This run uses the ASAP7 PDK with modified .lib files. The gates' delay, capacitance and power values were changed, so the results differ from those of the original ASAP7. The other PDK files (.lef, .gds, wire RC) are unchanged.

===== src/rtl/accuracy_window_monitor.sv =====
// Scores each DNN training case from the output-layer stream (exact match or argmax)
// and keeps sliding-window, per-epoch and cumulative correct counts.
module accuracy_window_monitor #(
    parameter int n_out           = 16,
    parameter int p               = 1,
    parameter int width           = 12,
    parameter int mode            = 0,
    parameter int n_class         = 10,
    parameter int window          = 1000,
    parameter int cases_per_epoch = 10000
) (
    input  logic                         clk,
    input  logic                         reset,
    input  logic                         in_valid,
    input  logic [p-1:0]                 a_bits,
    input  logic [p-1:0]                 y_bits,
    input  logic [p*width-1:0]           act,
    output logic                         result_valid,
    output logic                         correct,
    output logic [$clog2(window+1)-1:0]  recent,
    output logic                         window_full,
    output logic [31:0]                  epoch_correct,
    output logic [31:0]                  total_correct,
    output logic [31:0]                  num_cases,
    output logic [15:0]                  epoch,
    output logic                         epoch_done
);

    localparam int beats = n_out / p;
    localparam int bw    = (beats > 1) ? $clog2(beats) : 1;
    localparam int iw    = (n_out > 1) ? $clog2(n_out) : 1;
    localparam int rw    = $clog2(window + 1);
    localparam int pw    = (window > 1) ? $clog2(window) : 1;
    localparam int cw    = (cases_per_epoch > 1) ? $clog2(cases_per_epoch) : 1;

    logic [bw-1:0]    beat_q, beat_d;
    logic             mismatch_q, mismatch_d;
    logic [width-1:0] max_val_q, max_val_d;
    logic [iw-1:0]    max_idx_q, max_idx_d;
    logic [iw-1:0]    y_idx_q, y_idx_d;
    logic             y_found_q, y_found_d;
    logic             last_beat, case_correct;
    logic [width-1:0] lane;
    int               gidx;

    logic             result_valid_q, result_valid_d;
    logic             correct_q, correct_d;
    logic [rw-1:0]    recent_q, recent_d;
    logic             window_full_q, window_full_d;
    logic [window-1:0] win_q, win_d;
    logic [pw-1:0]    ptr_q, ptr_d;
    logic [cw-1:0]    cie_q, cie_d;
    logic [31:0]      epoch_correct_q, epoch_correct_d, ecorr_base;
    logic [31:0]      total_correct_q, total_correct_d;
    logic [31:0]      num_cases_q, num_cases_d;
    logic [15:0]      epoch_q, epoch_d;
    logic             epoch_done_q, epoch_done_d;

    // Per-case scoring: state restarts on the first beat so the last beat's _d values
    // already hold the full-case verdict.
    always_comb begin
        beat_d     = beat_q;
        mismatch_d = mismatch_q;
        max_val_d  = max_val_q;
        max_idx_d  = max_idx_q;
        y_idx_d    = y_idx_q;
        y_found_d  = y_found_q;
        lane       = '0;
        gidx       = 0;
        last_beat  = in_valid && (beat_q == bw'(beats - 1));
        if (in_valid) begin
            beat_d = last_beat ? '0 : beat_q + 1'b1;
            if (beat_q == '0) begin
                mismatch_d = 1'b0;
                max_val_d  = '0;
                max_idx_d  = '0;
                y_idx_d    = '0;
                y_found_d  = 1'b0;
            end
            mismatch_d = mismatch_d | (|(a_bits ^ y_bits));
            for (int k = 0; k < p; k++) begin
                gidx = int'(beat_q) * p + k;
                lane = act[k*width +: width];
                if (gidx < n_class) begin
                    // Strict compare against a zero seed at index 0 keeps ties on the lower index.
                    if (lane > max_val_d) begin
                        max_val_d = lane;
                        max_idx_d = iw'(gidx);
                    end
                    if (y_bits[k] && !y_found_d) begin
                        y_found_d = 1'b1;
                        y_idx_d   = iw'(gidx);
                    end
                end
            end
        end
        if (mode == 1) case_correct = y_found_d && (max_idx_d == y_idx_d);
        else           case_correct = ~mismatch_d;
    end

    always_comb begin
        result_valid_d  = last_beat;
        correct_d       = correct_q;
        recent_d        = recent_q;
        window_full_d   = window_full_q;
        win_d           = win_q;
        ptr_d           = ptr_q;
        cie_d           = cie_q;
        total_correct_d = total_correct_q;
        num_cases_d     = num_cases_q;
        epoch_d         = epoch_q;
        epoch_done_d    = 1'b0;
        // The closing epoch count stays visible for the pulse cycle, then restarts.
        ecorr_base      = epoch_done_q ? '0 : epoch_correct_q;
        epoch_correct_d = ecorr_base;
        if (last_beat) begin
            correct_d       = case_correct;
            num_cases_d     = num_cases_q + 32'd1;
            total_correct_d = total_correct_q + {31'd0, case_correct};
            epoch_correct_d = ecorr_base + {31'd0, case_correct};
            recent_d        = recent_q - rw'(win_q[ptr_q]) + rw'(case_correct);
            win_d[ptr_q]    = case_correct;
            if (ptr_q == pw'(window - 1)) begin
                ptr_d         = '0;
                window_full_d = 1'b1;
            end else begin
                ptr_d = ptr_q + 1'b1;
            end
            if (cie_q == cw'(cases_per_epoch - 1)) begin
                cie_d        = '0;
                epoch_done_d = 1'b1;
                epoch_d      = epoch_q + 16'd1;
            end else begin
                cie_d = cie_q + 1'b1;
            end
        end
    end

    always_ff @(posedge clk) begin
        if (reset) begin
            beat_q          <= '0;
            mismatch_q      <= 1'b0;
            max_val_q       <= '0;
            max_idx_q       <= '0;
            y_idx_q         <= '0;
            y_found_q       <= 1'b0;
            result_valid_q  <= 1'b0;
            correct_q       <= 1'b0;
            recent_q        <= '0;
            window_full_q   <= 1'b0;
            // NOTE: the window history must be cleared, otherwise recent would subtract stale bits.
            win_q           <= '0;
            ptr_q           <= '0;
            cie_q           <= '0;
            epoch_correct_q <= '0;
            total_correct_q <= '0;
            num_cases_q     <= '0;
            epoch_q         <= 16'd1;
            epoch_done_q    <= 1'b0;
        end else begin
            beat_q          <= beat_d;
            mismatch_q      <= mismatch_d;
            max_val_q       <= max_val_d;
            max_idx_q       <= max_idx_d;
            y_idx_q         <= y_idx_d;
            y_found_q       <= y_found_d;
            result_valid_q  <= result_valid_d;
            correct_q       <= correct_d;
            recent_q        <= recent_d;
            window_full_q   <= window_full_d;
            win_q           <= win_d;
            ptr_q           <= ptr_d;
            cie_q           <= cie_d;
            epoch_correct_q <= epoch_correct_d;
            total_correct_q <= total_correct_d;
            num_cases_q     <= num_cases_d;
            epoch_q         <= epoch_d;
            epoch_done_q    <= epoch_done_d;
        end
    end

    assign result_valid  = result_valid_q;
    assign correct       = correct_q;
    assign recent        = recent_q;
    assign window_full   = window_full_q;
    assign epoch_correct = epoch_correct_q;
    assign total_correct = total_correct_q;
    assign num_cases     = num_cases_q;
    assign epoch         = epoch_q;
    assign epoch_done    = epoch_done_q;

endmodule


===== config.mk =====
export PLATFORM = asap7
export DESIGN_NAME = accuracy_window_monitor
export DESIGN_NICKNAME = d
export VERILOG_FILES = /design/src/rtl/accuracy_window_monitor.sv
export SDC_FILE = /design/constraint.sdc
export NUM_CORES = 2
export LEC_CHECK = 0
export BUFFER_PORTS_ARGS = -buffer_cell BUFx4_ASAP7_75t_R
export CELL_PAD_IN_SITES_DETAIL_PLACEMENT = 0
export CELL_PAD_IN_SITES_GLOBAL_PLACEMENT = 2
export CORE_MARGIN = 2.5
export CORE_UTILIZATION = 39
export CORNER = TC
export CTS_BUF_LIST = BUFx8_ASAP7_75t_R
export DETAILED_ROUTE_END_ITERATION = 6
export GPL_TIMING_DRIVEN = 0
export PLACE_DENSITY = 0.93
export SYNTH_ARGS = -nofsm -noshare
export SYNTH_HDL_FRONTEND = slang
export SYNTH_SLANG_ARGS = --single-unit
export TC_NLDM_LIB_FILES = /design/modified/asap7sc7p5t_AO_RVT_TT_nldm_211120.lib /design/modified/asap7sc7p5t_INVBUF_RVT_TT_nldm_220122.lib /design/modified/asap7sc7p5t_OA_RVT_TT_nldm_211120.lib /design/modified/asap7sc7p5t_SIMPLE_RVT_TT_nldm_211120.lib /design/modified/asap7sc7p5t_SEQ_RVT_TT_nldm_220123.lib

===== constraint.sdc =====
# times in ps, capacitances in fF
create_clock -name clk -period 730 [get_ports clk]
set_input_delay 109.5 -clock clk [delete_from_list [all_inputs] [get_ports clk]]
set_output_delay 109.5 -clock clk [all_outputs]
set_load 1 [all_outputs]

===== asap7_excerpts/config.mk =====
# From asap7/config.mk (excerpt)
# A value set with ?= is a default, which the design's own settings replace.
export DONT_USE_CELLS          = *x1p*_ASAP7* *xp*_ASAP7*
export DONT_USE_CELLS          += SDF* ICG*
export IO_PLACER_H             ?= M4
export IO_PLACER_V             ?= M5
export MIN_ROUTING_LAYER       ?= M2
export MIN_CLK_ROUTING_LAYER   ?= M4
export MAX_ROUTING_LAYER       ?= M7

===== asap7_excerpts/tech.lef =====
# From asap7/lef/asap7_tech_1x_201209.lef (excerpt)
LAYER M2
  TYPE ROUTING ;
  DIRECTION HORIZONTAL ;
  WIDTH 0.018 ;
  PITCH 0.045 0.036 ;
END M2
LAYER M3
  TYPE ROUTING ;
  DIRECTION VERTICAL ;
  PITCH 0.036 ;
  WIDTH 0.018 ;
END M3
LAYER M4
  TYPE ROUTING ;
  DIRECTION HORIZONTAL ;
  PITCH 0.048 ;
  WIDTH 0.024 ;
END M4
LAYER M5
  TYPE ROUTING ;
  DIRECTION VERTICAL ;
  PITCH 0.048 ;
  WIDTH 0.024 ;
END M5
LAYER M6
  TYPE ROUTING ;
  DIRECTION HORIZONTAL ;
  PITCH 0.064 ;
  WIDTH 0.032 ;
END M6
LAYER M7
  TYPE ROUTING ;
  DIRECTION VERTICAL ;
  PITCH 0.064 ;
  WIDTH 0.032 ;
  TYPE ROUTING ;
  DIRECTION VERTICAL ;
END M7
# From asap7/lef/asap7sc7p5t_28_R_1x_220121a.lef (excerpt)
SITE asap7sc7p5t
  CLASS CORE ;
  SIZE 0.054 BY 0.270 ;
END asap7sc7p5t

===== asap7_excerpts/setRC.tcl =====
# From asap7/setRC.tcl (excerpt)
# Resistance in kohm and capacitance in fF, per um of wire. Final timing uses extracted values instead.
set_layer_rc -layer M2 -resistance 4.62311E-02 -capacitance 1.84542E-01
set_layer_rc -layer M3 -resistance 3.63251E-02 -capacitance 1.53955E-01
set_layer_rc -layer M4 -resistance 2.03083E-02 -capacitance 1.89434E-01
set_layer_rc -layer M5 -resistance 1.93005E-02 -capacitance 1.71593E-01
set_layer_rc -layer M6 -resistance 1.18619E-02 -capacitance 1.76146E-01
set_layer_rc -layer M7 -resistance 1.25311E-02 -capacitance 1.47030E-01
set_wire_rc -signal -resistance 3.23151E-02 -capacitance 1.73323E-01
set_wire_rc -clock -resistance 5.13971E-02 -capacitance 1.44549E-01

===== asap7_excerpts/modified/cells.lib =====
/* Modified .lib (not the original ASAP7 values) */
/* Excerpt of the modified library that the flow read. Cells: for some kinds of gate, the type with
   the most instances after synthesis. Some cells of the worst setup path after synthesis are
   included. Delay tables are given for some arcs of that path, cut to the rows and columns near its
   slews and loads. Of an arc's conditions, only those that set its delay on the path are kept. The
   other tables are samples, cut to their first index points. All files have the units and
   conditions of the first. Everything else is left out. */
/* /design/modified/asap7sc7p5t_AO_RVT_TT_nldm_211120.lib (modified) */
library (asap7sc7p5t_AO_RVT_TT_nldm_211120) {
  delay_model : table_lookup;
  capacitive_load_unit (1,ff);
  leakage_power_unit : "1pW";
  time_unit : "1ps";
  voltage_unit : "1V";
  nom_voltage : 0.7;
  lu_table_template (delay_template_7x7_x1) {
    variable_1 : input_net_transition;
    variable_2 : total_output_net_capacitance;
  }
  cell (AO21x1_ASAP7_75t_R) {
    area : 0.08748;
    leakage_power () {
      value : 186.853;
    }
    pin (Y) {
      direction : output;
      function : "(A1 * A2) + (B)";
      timing () {
        related_pin : "A2";
        timing_sense : positive_unate;
        timing_type : combinational;
        cell_fall (delay_template_7x7_x1) {
          index_1 ("10, 20");
          index_2 ("0.72, 1.44");
          values ( \
            "30.2781, 34.7781", \
            "34.7745, 39.2621" \
          );
        }
      }
    }
    pin (A1) {
      direction : input;
      capacitance : 0.394778;
    }
    pin (A2) {
      direction : input;
      capacitance : 0.404714;
    }
    pin (B) {
      direction : input;
      capacitance : 0.405223;
    }
  }
}
/* /design/modified/asap7sc7p5t_INVBUF_RVT_TT_nldm_220122.lib (modified) */
library (asap7sc7p5t_INVBUF_RVT_TT_nldm_211120) {
  lu_table_template (delay_template_7x7_x1) {
    variable_1 : input_net_transition;
    variable_2 : total_output_net_capacitance;
  }
  cell (BUFx2_ASAP7_75t_R) {
    area : 0.0729;
    leakage_power () {
      value : 152.797;
    }
    pin (Y) {
      direction : output;
      function : "A";
      timing () {
        related_pin : "A";
        timing_sense : positive_unate;
        timing_type : combinational;
        cell_rise (delay_template_7x7_x1) {
          index_1 ("10, 20, 40, 80");
          index_2 ("2.88, 5.76, 11.52, 23.04");
          values ( \
            "21.7788, 27.8133, 39.0906, 61.4638", \
            "25.0047, 30.9044, 42.1791, 64.5986", \
            "30.4192, 36.3804, 47.7034, 70.0653", \
            "37.7182, 43.7227, 55.1065, 77.5212" \
          );
        }
      }
    }
    pin (A) {
      direction : input;
      capacitance : 0.416738;
    }
  }
  cell (INVx1_ASAP7_75t_R) {
    area : 0.04374;
    leakage_power () {
      value : 91.5743;
    }
    pin (Y) {
      direction : output;
      function : "!A";
    }
    pin (A) {
      direction : input;
      capacitance : 0.421551;
    }
  }
  cell (INVx2_ASAP7_75t_R) {
    area : 0.05832;
    pin (Y) {
      direction : output;
      function : "!A";
      timing () {
        related_pin : "A";
        timing_sense : negative_unate;
        timing_type : combinational;
        cell_rise (delay_template_7x7_x1) {
          index_1 ("20, 40, 80, 160");
          index_2 ("2.88, 5.76, 11.52");
          values ( \
            "16.7457, 23.482, 36.2876", \
            "22.6944, 31.4267, 44.7482", \
            "30.7841, 43.0533, 60.872", \
            "41.7935, 59.0572, 83.7125" \
          );
        }
      }
    }
    pin (A) {
      direction : input;
      capacitance : 0.811111;
    }
  }
}
/* /design/modified/asap7sc7p5t_OA_RVT_TT_nldm_211120.lib (modified) */
library (asap7sc7p5t_OA_RVT_TT_nldm_211120) {
  lu_table_template (delay_template_7x7_x1) {
    variable_1 : input_net_transition;
    variable_2 : total_output_net_capacitance;
  }
  cell (OA211x2_ASAP7_75t_R) {
    area : 0.11664;
    pin (Y) {
      direction : output;
      function : "(A1 * B * C) + (A2 * B * C)";
      timing () {
        related_pin : "B";
        timing_sense : positive_unate;
        timing_type : combinational;
        when : "(A1 * A2 * C)";
        cell_fall (delay_template_7x7_x1) {
          index_1 ("5, 10, 20");
          index_2 ("1.44, 2.88");
          values ( \
            "39.6517, 44.182", \
            "41.624, 46.1923", \
            "45.3535, 49.8997" \
          );
        }
      }
    }
    pin (A1) {
      direction : input;
      capacitance : 0.400235;
    }
    pin (A2) {
      direction : input;
      capacitance : 0.423865;
    }
    pin (B) {
      direction : input;
      capacitance : 0.322926;
    }
    pin (C) {
      direction : input;
      capacitance : 0.331652;
    }
  }
  cell (OAI21x1_ASAP7_75t_R) {
    area : 0.11664;
    leakage_power () {
      value : 173.705;
    }
    pin (Y) {
      direction : output;
      function : "(!A1 * !A2) + (!B)";
    }
    pin (A1) {
      direction : input;
      capacitance : 0.912168;
    }
    pin (A2) {
      direction : input;
      capacitance : 0.781048;
    }
    pin (B) {
      direction : input;
      capacitance : 1.02557;
    }
  }
}
/* /design/modified/asap7sc7p5t_SIMPLE_RVT_TT_nldm_211120.lib (modified) */
library (asap7sc7p5t_SIMPLE_RVT_TT_nldm_211120) {
  lu_table_template (delay_template_7x7_x1) {
    variable_1 : input_net_transition;
    variable_2 : total_output_net_capacitance;
  }
  power_lut_template (power_template_7x7_x1) {
    variable_1 : input_transition_time;
    variable_2 : total_output_net_capacitance;
  }
  cell (AND2x2_ASAP7_75t_R) {
    area : 0.08748;
    pin (Y) {
      direction : output;
      function : "(A * B)";
      timing () {
        related_pin : "B";
        timing_sense : positive_unate;
        timing_type : combinational;
        cell_rise (delay_template_7x7_x1) {
          index_1 ("5, 10, 20, 40");
          index_2 ("1.44, 2.88, 5.76");
          values ( \
            "24.8159, 29.4396, 37.4945", \
            "26.9338, 31.5487, 39.5749", \
            "30.8353, 35.4162, 43.4662", \
            "37.3576, 42.0504, 50.1932" \
          );
        }
      }
    }
    pin (A) {
      direction : input;
      capacitance : 0.367328;
    }
    pin (B) {
      direction : input;
      capacitance : 0.400005;
    }
  }
  cell (AND3x1_ASAP7_75t_R) {
    area : 0.08748;
    leakage_power () {
      value : 100.76;
    }
    pin (Y) {
      direction : output;
      function : "(A * B * C)";
      internal_power () {
        related_pin : "C";
        rise_power (power_template_7x7_x1) {
          index_1 ("5, 10");
          index_2 ("0.72, 1.44");
          values ( \
            "0.100957, 0.105361", \
            "0.0976374, 0.10184" \
          );
        }
      }
    }
    pin (A) {
      direction : input;
      capacitance : 0.448214;
    }
    pin (B) {
      direction : input;
      capacitance : 0.420291;
    }
    pin (C) {
      direction : input;
      capacitance : 0.41974;
    }
  }
  cell (FAx1_ASAP7_75t_R) {
    area : 0.20412;
    leakage_power () {
      value : 231.286;
    }
    pin (CON) {
      direction : output;
      function : "(!A * !B) + (!A * !CI) + (!B * !CI)";
      timing () {
        related_pin : "CI";
        timing_sense : negative_unate;
        timing_type : combinational;
        when : "(A * !B)";
        cell_fall (delay_template_7x7_x1) {
          index_1 ("10, 20");
          index_2 ("2.88, 5.76");
          values ( \
            "25.6177, 40.602", \
            "28.5211, 43.4172" \
          );
        }
      }
    }
    pin (SN) {
      direction : output;
      function : "(A * B * !CI) + (A * !B * CI) + (!A * B * CI) + (!A * !B * !CI)";
    }
    pin (A) {
      direction : input;
      capacitance : 1.55292;
    }
    pin (B) {
      direction : input;
      capacitance : 1.6972;
    }
    pin (CI) {
      direction : input;
      capacitance : 1.27029;
    }
  }
  cell (NAND2x1_ASAP7_75t_R) {
    area : 0.08748;
    leakage_power () {
      value : 86.6737;
    }
    pin (Y) {
      direction : output;
      function : "(!A) + (!B)";
      timing () {
        related_pin : "A";
        timing_sense : negative_unate;
        timing_type : combinational;
        cell_fall (delay_template_7x7_x1) {
          index_1 ("10, 20, 40, 80");
          index_2 ("0.72, 1.44");
          values ( \
            "9.69356, 12.0347", \
            "11.7004, 14.455", \
            "14.5446, 17.94", \
            "17.9137, 22.5642" \
          );
        }
      }
    }
    pin (A) {
      direction : input;
      capacitance : 0.742637;
    }
    pin (B) {
      direction : input;
      capacitance : 0.742748;
    }
  }
  cell (NOR2x1_ASAP7_75t_R) {
    area : 0.08748;
    leakage_power () {
      value : 154.278;
    }
    pin (Y) {
      direction : output;
      function : "(!A * !B)";
      timing () {
        related_pin : "B";
        timing_sense : negative_unate;
        timing_type : combinational;
        cell_rise (delay_template_7x7_x1) {
          index_1 ("5, 10, 20");
          index_2 ("0.72, 1.44, 2.88");
          values ( \
            "7.72673, 10.4931, 15.8556", \
            "9.13064, 11.9656, 17.2701", \
            "11.5412, 14.8757, 20.3256" \
          );
        }
      }
    }
    pin (A) {
      direction : input;
      capacitance : 0.720979;
    }
    pin (B) {
      direction : input;
      capacitance : 0.73237;
    }
  }
  cell (OR2x2_ASAP7_75t_R) {
    area : 0.08748;
    pin (Y) {
      direction : output;
      function : "(A) + (B)";
      timing () {
        related_pin : "B";
        timing_sense : positive_unate;
        timing_type : combinational;
        cell_fall (delay_template_7x7_x1) {
          index_1 ("40, 80, 160");
          index_2 ("1.44, 2.88, 5.76");
          values ( \
            "31.2701, 34.5374, 39.9219", \
            "39.1557, 42.5688, 48.1234", \
            "49.9171, 53.6153, 59.432" \
          );
        }
      }
    }
    pin (A) {
      direction : input;
      capacitance : 0.390172;
    }
    pin (B) {
      direction : input;
      capacitance : 0.400988;
    }
  }
  cell (OR3x1_ASAP7_75t_R) {
    area : 0.08748;
    leakage_power () {
      value : 166.949;
    }
    pin (Y) {
      direction : output;
      function : "(A) + (B) + (C)";
      internal_power () {
        related_pin : "C";
        rise_power (power_template_7x7_x1) {
          index_1 ("5, 10, 20");
          index_2 ("0.72, 1.44, 2.88");
          values ( \
            "0.0908025, 0.0946016, 0.0978794", \
            "0.0874546, 0.0911831, 0.0950556", \
            "0.0839699, 0.0868853, 0.0900715" \
          );
        }
      }
    }
    pin (A) {
      direction : input;
      capacitance : 0.455462;
    }
    pin (B) {
      direction : input;
      capacitance : 0.425858;
    }
    pin (C) {
      direction : input;
      capacitance : 0.426078;
    }
  }
  cell (XNOR2x2_ASAP7_75t_R) {
    area : 0.16038;
    leakage_power () {
      value : 397.382;
    }
    pin (Y) {
      direction : output;
      function : "(A * B) + (!A * !B)";
      timing () {
        related_pin : "B";
        timing_sense : negative_unate;
        timing_type : combinational;
        when : "!A";
        cell_fall (delay_template_7x7_x1) {
          index_1 ("20, 40");
          index_2 ("1.44, 2.88");
          values ( \
            "55.4454, 60.7304", \
            "61.1346, 66.4126" \
          );
        }
      }
    }
    pin (A) {
      direction : input;
      capacitance : 0.924022;
    }
    pin (B) {
      direction : input;
      capacitance : 0.893331;
    }
  }
}
/* /design/modified/asap7sc7p5t_SEQ_RVT_TT_nldm_220123.lib (modified) */
library (asap7sc7p5t_SEQ_RVT_TT_nldm_220123) {
  lu_table_template (delay_template_7x7) {
    variable_1 : input_net_transition;
    variable_2 : total_output_net_capacitance;
  }
  power_lut_template (passive_power_template_7x1) {
    variable_1 : input_transition_time;
  }
  cell (DFFHQNx1_ASAP7_75t_R) {
    area : 0.2916;
    leakage_power () {
      value : 252.711;
    }
    pin (QN) {
      direction : output;
      function : "IQN";
      timing () {
        related_pin : "CLK";
        timing_sense : non_unate;
        timing_type : rising_edge;
        cell_fall (delay_template_7x7) {
          index_1 ("5, 10");
          index_2 ("1.44, 2.88");
          values ( \
            "62.2738, 72.5022", \
            "64.4108, 74.6402" \
          );
        }
      }
    }
    pin (CLK) {
      direction : input;
      capacitance : 0.318073;
      internal_power () {
        when : "(!D * !QN)";
        fall_power (passive_power_template_7x1) {
          index_1 ("5, 10");
          values ( \
            "0.625482, 0.621741" \
          );
        }
      }
    }
    pin (D) {
      direction : input;
      capacitance : 0.374411;
    }
    ff (IQN,IQNN) {
      clocked_on : "CLK";
      next_state : "!D";
    }
  }
}

The following results are with the modified .lib, not the original.
The excerpt's cells in the synthesized netlist
- cells by type (cell type ; number ; total area (sq um)):
    DFFHQNx1 ; 1155 ; 336.798
    OR3x1 ; 952 ; 83.281
    AND3x1 ; 825 ; 72.171
    BUFx2 ; 795 ; 57.956
    NAND2x1 ; 726 ; 63.510
    AO21x1 ; 531 ; 46.452
    INVx1 ; 514 ; 22.482
    OAI21x1 ; 388 ; 45.256
    OA211x2 ; 345 ; 40.241
    AND2x2 ; 113 ; 9.885
    NOR2x1 ; 57 ; 4.986
    XNOR2x2 ; 53 ; 8.500
    OR2x2 ; 44 ; 3.849
    INVx2 ; 2 ; 0.117
    FAx1 ; 1 ; 0.204
    types not in the excerpt (26) ; 969 ; 109.000
    total ; 7470 ; 904.689

Worst setup path after synthesis, arc by arc
OpenSTA, ideal clock, no wires.
- path type: register -> register
- launch clock arrival: 0.0 ps
- arcs (cell type ; pins ; edges ; input slew (ps) ; load capacitance (fF) ; arc delay (ps) ; output arrival (ps)):
    DFFHQNx1 ; CLK to QN ; rise to fall ; 0.0 ; 2.66 ; 68.8 ; 68.8
    INVx2 ; A to Y ; fall to rise ; 41.1 ; 2.92 ; 23.0 ; 91.8
    BUFx2 ; A to Y ; rise to rise ; 26.3 ; 6.45 ; 34.0 ; 125.8
    BUFx2 ; A to Y ; rise to rise ; 31.4 ; 7.43 ; 37.3 ; 163.1
    NAND2x1 ; A to Y ; rise to fall ; 35.6 ; 0.33 ; 12.1 ; 175.2
    AO33x2 ; A3 to Y ; fall to fall ; 12.5 ; 0.36 ; 60.9 ; 236.1
    OR5x1 ; C to Y ; fall to fall ; 17.6 ; 0.42 ; 41.2 ; 277.3
    OR4x1 ; B to Y ; fall to fall ; 13.1 ; 0.32 ; 31.7 ; 309.0
    OA211x2 ; B to Y ; fall to fall ; 10.7 ; 0.73 ; 39.6 ; 348.7
    OA31x2 ; A2 to Y ; fall to fall ; 14.8 ; 0.45 ; 27.0 ; 375.7
    OR3x1 ; A to Y ; fall to fall ; 11.5 ; 1.94 ; 30.9 ; 406.6
    NOR2x1 ; B to Y ; fall to rise ; 18.9 ; 1.76 ; 15.7 ; 422.3
    XNOR2x2 ; B to Y ; rise to fall ; 20.4 ; 1.45 ; 55.6 ; 477.9
    NOR2x1 ; B to Y ; fall to rise ; 17.5 ; 1.27 ; 13.4 ; 491.3
    FAx1 ; CI to CON ; rise to fall ; 19.8 ; 3.22 ; 30.2 ; 521.5
    OR2x2 ; B to Y ; fall to fall ; 50.2 ; 0.79 ; 31.8 ; 553.3
    OR5x1 ; D to Y ; fall to fall ; 9.7 ; 0.40 ; 41.1 ; 594.4
    AO21x1 ; A2 to Y ; fall to fall ; 13.1 ; 0.79 ; 32.1 ; 626.5
    XNOR2x2 ; B to Y ; fall to rise ; 15.5 ; 0.40 ; 42.1 ; 668.6
    AND2x2 ; B to Y ; rise to rise ; 12.2 ; 0.37 ; 24.4 ; 693.0
- arrival: 693.0 ps
- required time: 706.4 ps
- setup slack: 13.5 ps

The following results are with the modified .lib, not the original.
==> flow_summary_export.csv <==
group,metric,value,unit
clock_tree,clockRootBuffer,"BUFx8",
routing,drc,0,
logic_synthesis,netlist_area,905,µm²
sta,layout_min_cycle_time,801,ps
global_route,grt_usage,16.3,%
setup_path,r2r-end,"recent[8]$_SDFFE_PP0P_",
sta,fin_crit_sh,110,%
final_layout,multi_input_area,484,µm²
routing,drt-initial-drc-count,2599,
final_layout,insertedDiodeCount,0,
min_path,min_path_type,"primary input to flip-flop",
setup_path,cp-startpoint,"ptr_q[3]$_SDFFE_PP0P_",
final_layout,num-fill-cells,11400,
final_layout,nNetsFinal,7811,
setup_path,cp.required,818,ps
routing,routed-via-count,82500,
clock_tree,cts_max_level,4,
floorplanning,die_h,53.2,µm
place,portBuffers,129,
routing,ant_nets,0,
final_layout,mostFrequentLayoutCell,"DFFHQNx1",
run,drv_cap,0,
power_and_ir_drop,pwr-share-comb,3.7,%
sta,max_slew_margin,45.9,%
final_layout,finalInstanceArea,983,µm²
clock_tree,clkSlewWorstSetupHoldPaths,13,ps
floorplanning,initial_core_util,39.3,%
final_layout,seq_area,337,µm²
sta,finalMaxSlewViolations,0,
power_and_ir_drop,p_int,3290,µW
floorplanning,die-area,2830,µm²
power_and_ir_drop,powerDensity,4050,nW/µm²
floorplanning,die_width,53.2,µm
place,dpl.hpwl,27.2,mm
logic_synthesis,yosys_warnings,1,
final_layout,layout-drive-gt1-share,27.5,%
floorplanning,io_pins,143,
power_and_ir_drop,power_frac_clock,44.6,%
sta,finClkSkew,9.07,ps
logic_synthesis,ys_types,41,
setup_path,worstSetupEndpointType,"flip-flop",
setup_path,r2r_start,"ptr_q[3]$_SDFFE_PP0P_",
clock_tree,cts_sinks,1155,
run_status,outcome,"complete, but fails checks",
clock_tree,tritoncts,"done",
power_and_ir_drop,irDropWorstVdd,1.87,mV
sta,hold_viol,0,
floorplanning,rows,177,
floorplanning,coreArea,2300,µm²
clock_tree,clk_path_buf_depth,3,
logic_synthesis,synthCells,7470,
logic_synthesis,syn-mean-instance-area,0.121,µm²
sta,finalWorstSetupSlack,-71.3,ps
setup_path,crit_fanout,10,
power_and_ir_drop,p_sw,695,µW
final_layout,areaGrowthSynthToFinish,8.63,%
routing,firstDrtPassIters,7,
power_and_ir_drop,p_seq_share,51.7,%
clock_tree,clk_latency,108,ps
setup_path,r2r_setup_slack,-71,ps
global_route,grt_pass1_wl,52.3,mm
logic_synthesis,ys.flop_type,"DFFHQNx1",
routing,drt_wl_total,40.8,mm
final_layout,fin_util,42.7,%
setup_path,rr_worst_depth,19,
sta,fmax,1250,MHz
power_and_ir_drop,p_leak,1.32,µW
place,gp_congestion,0.706,
sta,rsz0062_at_grt,"yes",
setup_path,worstSetupStartpointType,"flip-flop",
logic_synthesis,synth-seq-area-share,37.2,%
run_status,failed_checks,"setup timing",
sta,setup_viol,6,
global_route,grt_remaining_overflow,0,
clock_tree,cts_made_buffers,153,
place,placed_cell_area,931,µm²
sta,tightest_slew,173,ps
global_route,grt_max_degree,17,
power_and_ir_drop,swShare,17.4,%
global_route,grt_pass1_vias,66800,
setup_path,cp.arrival,889,ps
routing,vias_per_cell,9.90,
setup_path,endpoint,"recent[8]$_SDFFE_PP0P_",
sta,setup_tns,-223,ps
logic_synthesis,async_reset_ff_share,0,%
logic_synthesis,synth_nets,7488,
final_layout,layout_common_cells,"DFFHQNx1 (1155), OR3x1 (952), AND3x1 (820)",
setup_path,worst-setup-path-type,"flip-flop to flip-flop",
logic_synthesis,ys_seq_elements,1155,
routing,wl_per_cell,4.89,µm
## kinds of logic after synthesis
family	synth area share, %
XOR/XNOR	1.12
AO/OA/AOI/OAI	23.5
AND/OR/NAND/NOR	28.7
adder cells (fa/ha/maj)	0.0226
buffers and inverters	9.38
flip-flops	37.2
## layout make-up
class	count	area share [%]
multi-input cells	4963	49.2
flip-flops and latches	1155	34.3
plain buffers	834	7.44
clock buffers	185	3.29
inverters	518	2.32
repair buffers	168	1.73
well taps	443	1.31
clock inverters	71	0.405
## critical path, stage by stage (launching register included)
cell and delay [ps]:
DFFHQNx1 63, BUFx6f 23, INVx4 13, AND4x2 39
BUFx6f 33, AO32x1 54, OR5x1 50, OR4x1 48
AO33x2 65, OA21x2 35, AO21x2 56, NOR2x1 20
XNOR2x2 56, NOR2x1 14, FAx1 25, OR2x2 29
OR5x1 43, AO21x1 34, XNOR2x2 43, AND2x2 25
## through the flow
step	hold slack, ps	power (µW)	setup slack (ps)	cells
2_1_floorplan	63.9	2220	13.5	7470
3_3_place_gp	76.4	2260	-180	8042
3_5_place_dp	78.5	2260	-173	8042
4_1_cts	39.4	3950	-53.8	8322
5_1_grt	43.0	4020	-65.8	8337
6_report	52.7	3980	-71.3	8337
## registers in the layout (all words and copies together) (netlist names), 4 cells and up
signal and cells:
win_q 1000, epoch_correct 32, num_cases 32, total_correct 32, epoch 16, cie_q 14, ptr_q 10, recent 10
beat_q 4
## synth_stat cells, drive strengths merged (44+ instances only)
library cell     n  share of area [%]
DFFHQN        1155                 37
OR3            952                9.2
BUF            834                6.9
AND3           825                8.0
NAND2          726                7.0
AO21           531                5.1
INV            518                2.5
OAI21          388                5.0
OA211          345                4.4
AOI21          305                3.9
OA21           304                3.4
OR4            153                1.7
AND2           113                1.1
AO33            63                1.0
NOR2            57               0.55
XNOR2           55               0.98
OR2             44               0.43
## worst min path at each step
stage                             start                        to  slack, ps  cells after the start
4_1_cts                           reset   result_valid$_SDFF_PP0_         39                      2
5_1_grt                           reset   result_valid$_SDFF_PP0_         43                      2
3_3_place_gp      cie_q[1]$_SDFFE_PP0P_     cie_q[1]$_SDFFE_PP0P_         76                      2
2_1_floorplan  window_full$_SDFFE_PP0P_  window_full$_SDFFE_PP0P_         64                      1
3_5_place_dp     win_q[16]$_SDFFE_PP0P_    win_q[16]$_SDFFE_PP0P_         79                      2
6_report                          reset   result_valid$_SDFF_PP0_         53                      2
## repair_timing
item / CTS / global route
hold endpoints to repair: 0 / 0
gates cloned: 3 / 3
pin swaps: 35 / 27
resized for setup: 354 / 23
hold buffers: 0 / 0
setup endpoints to repair: 9 / 6
setup buffers: 21 / 12
## power groups by stage
stage | Combinational [µW] | Clock, µW | Sequential (µW)
CTS | 142 | 1750 | 2060
finish | 149 | 1780 | 2060
floorplan | 104 | 0 | 2120
global route | 149 | 1820 | 2060
global placement | 141 | 0 | 2120
detailed placement | 142 | 0 | 2120
## routing by layer
metal | wire (µm) | track usage, %
M5 | 2560 | 6.31
M7 | 169 | 0.460
M2 | 11900 | 31.9
M4 | 8040 | 11.1
M6 | 277 | 0.651
M3 | 17800 | 30.4
No activity file was read; power rests on OpenSTA's default activity.
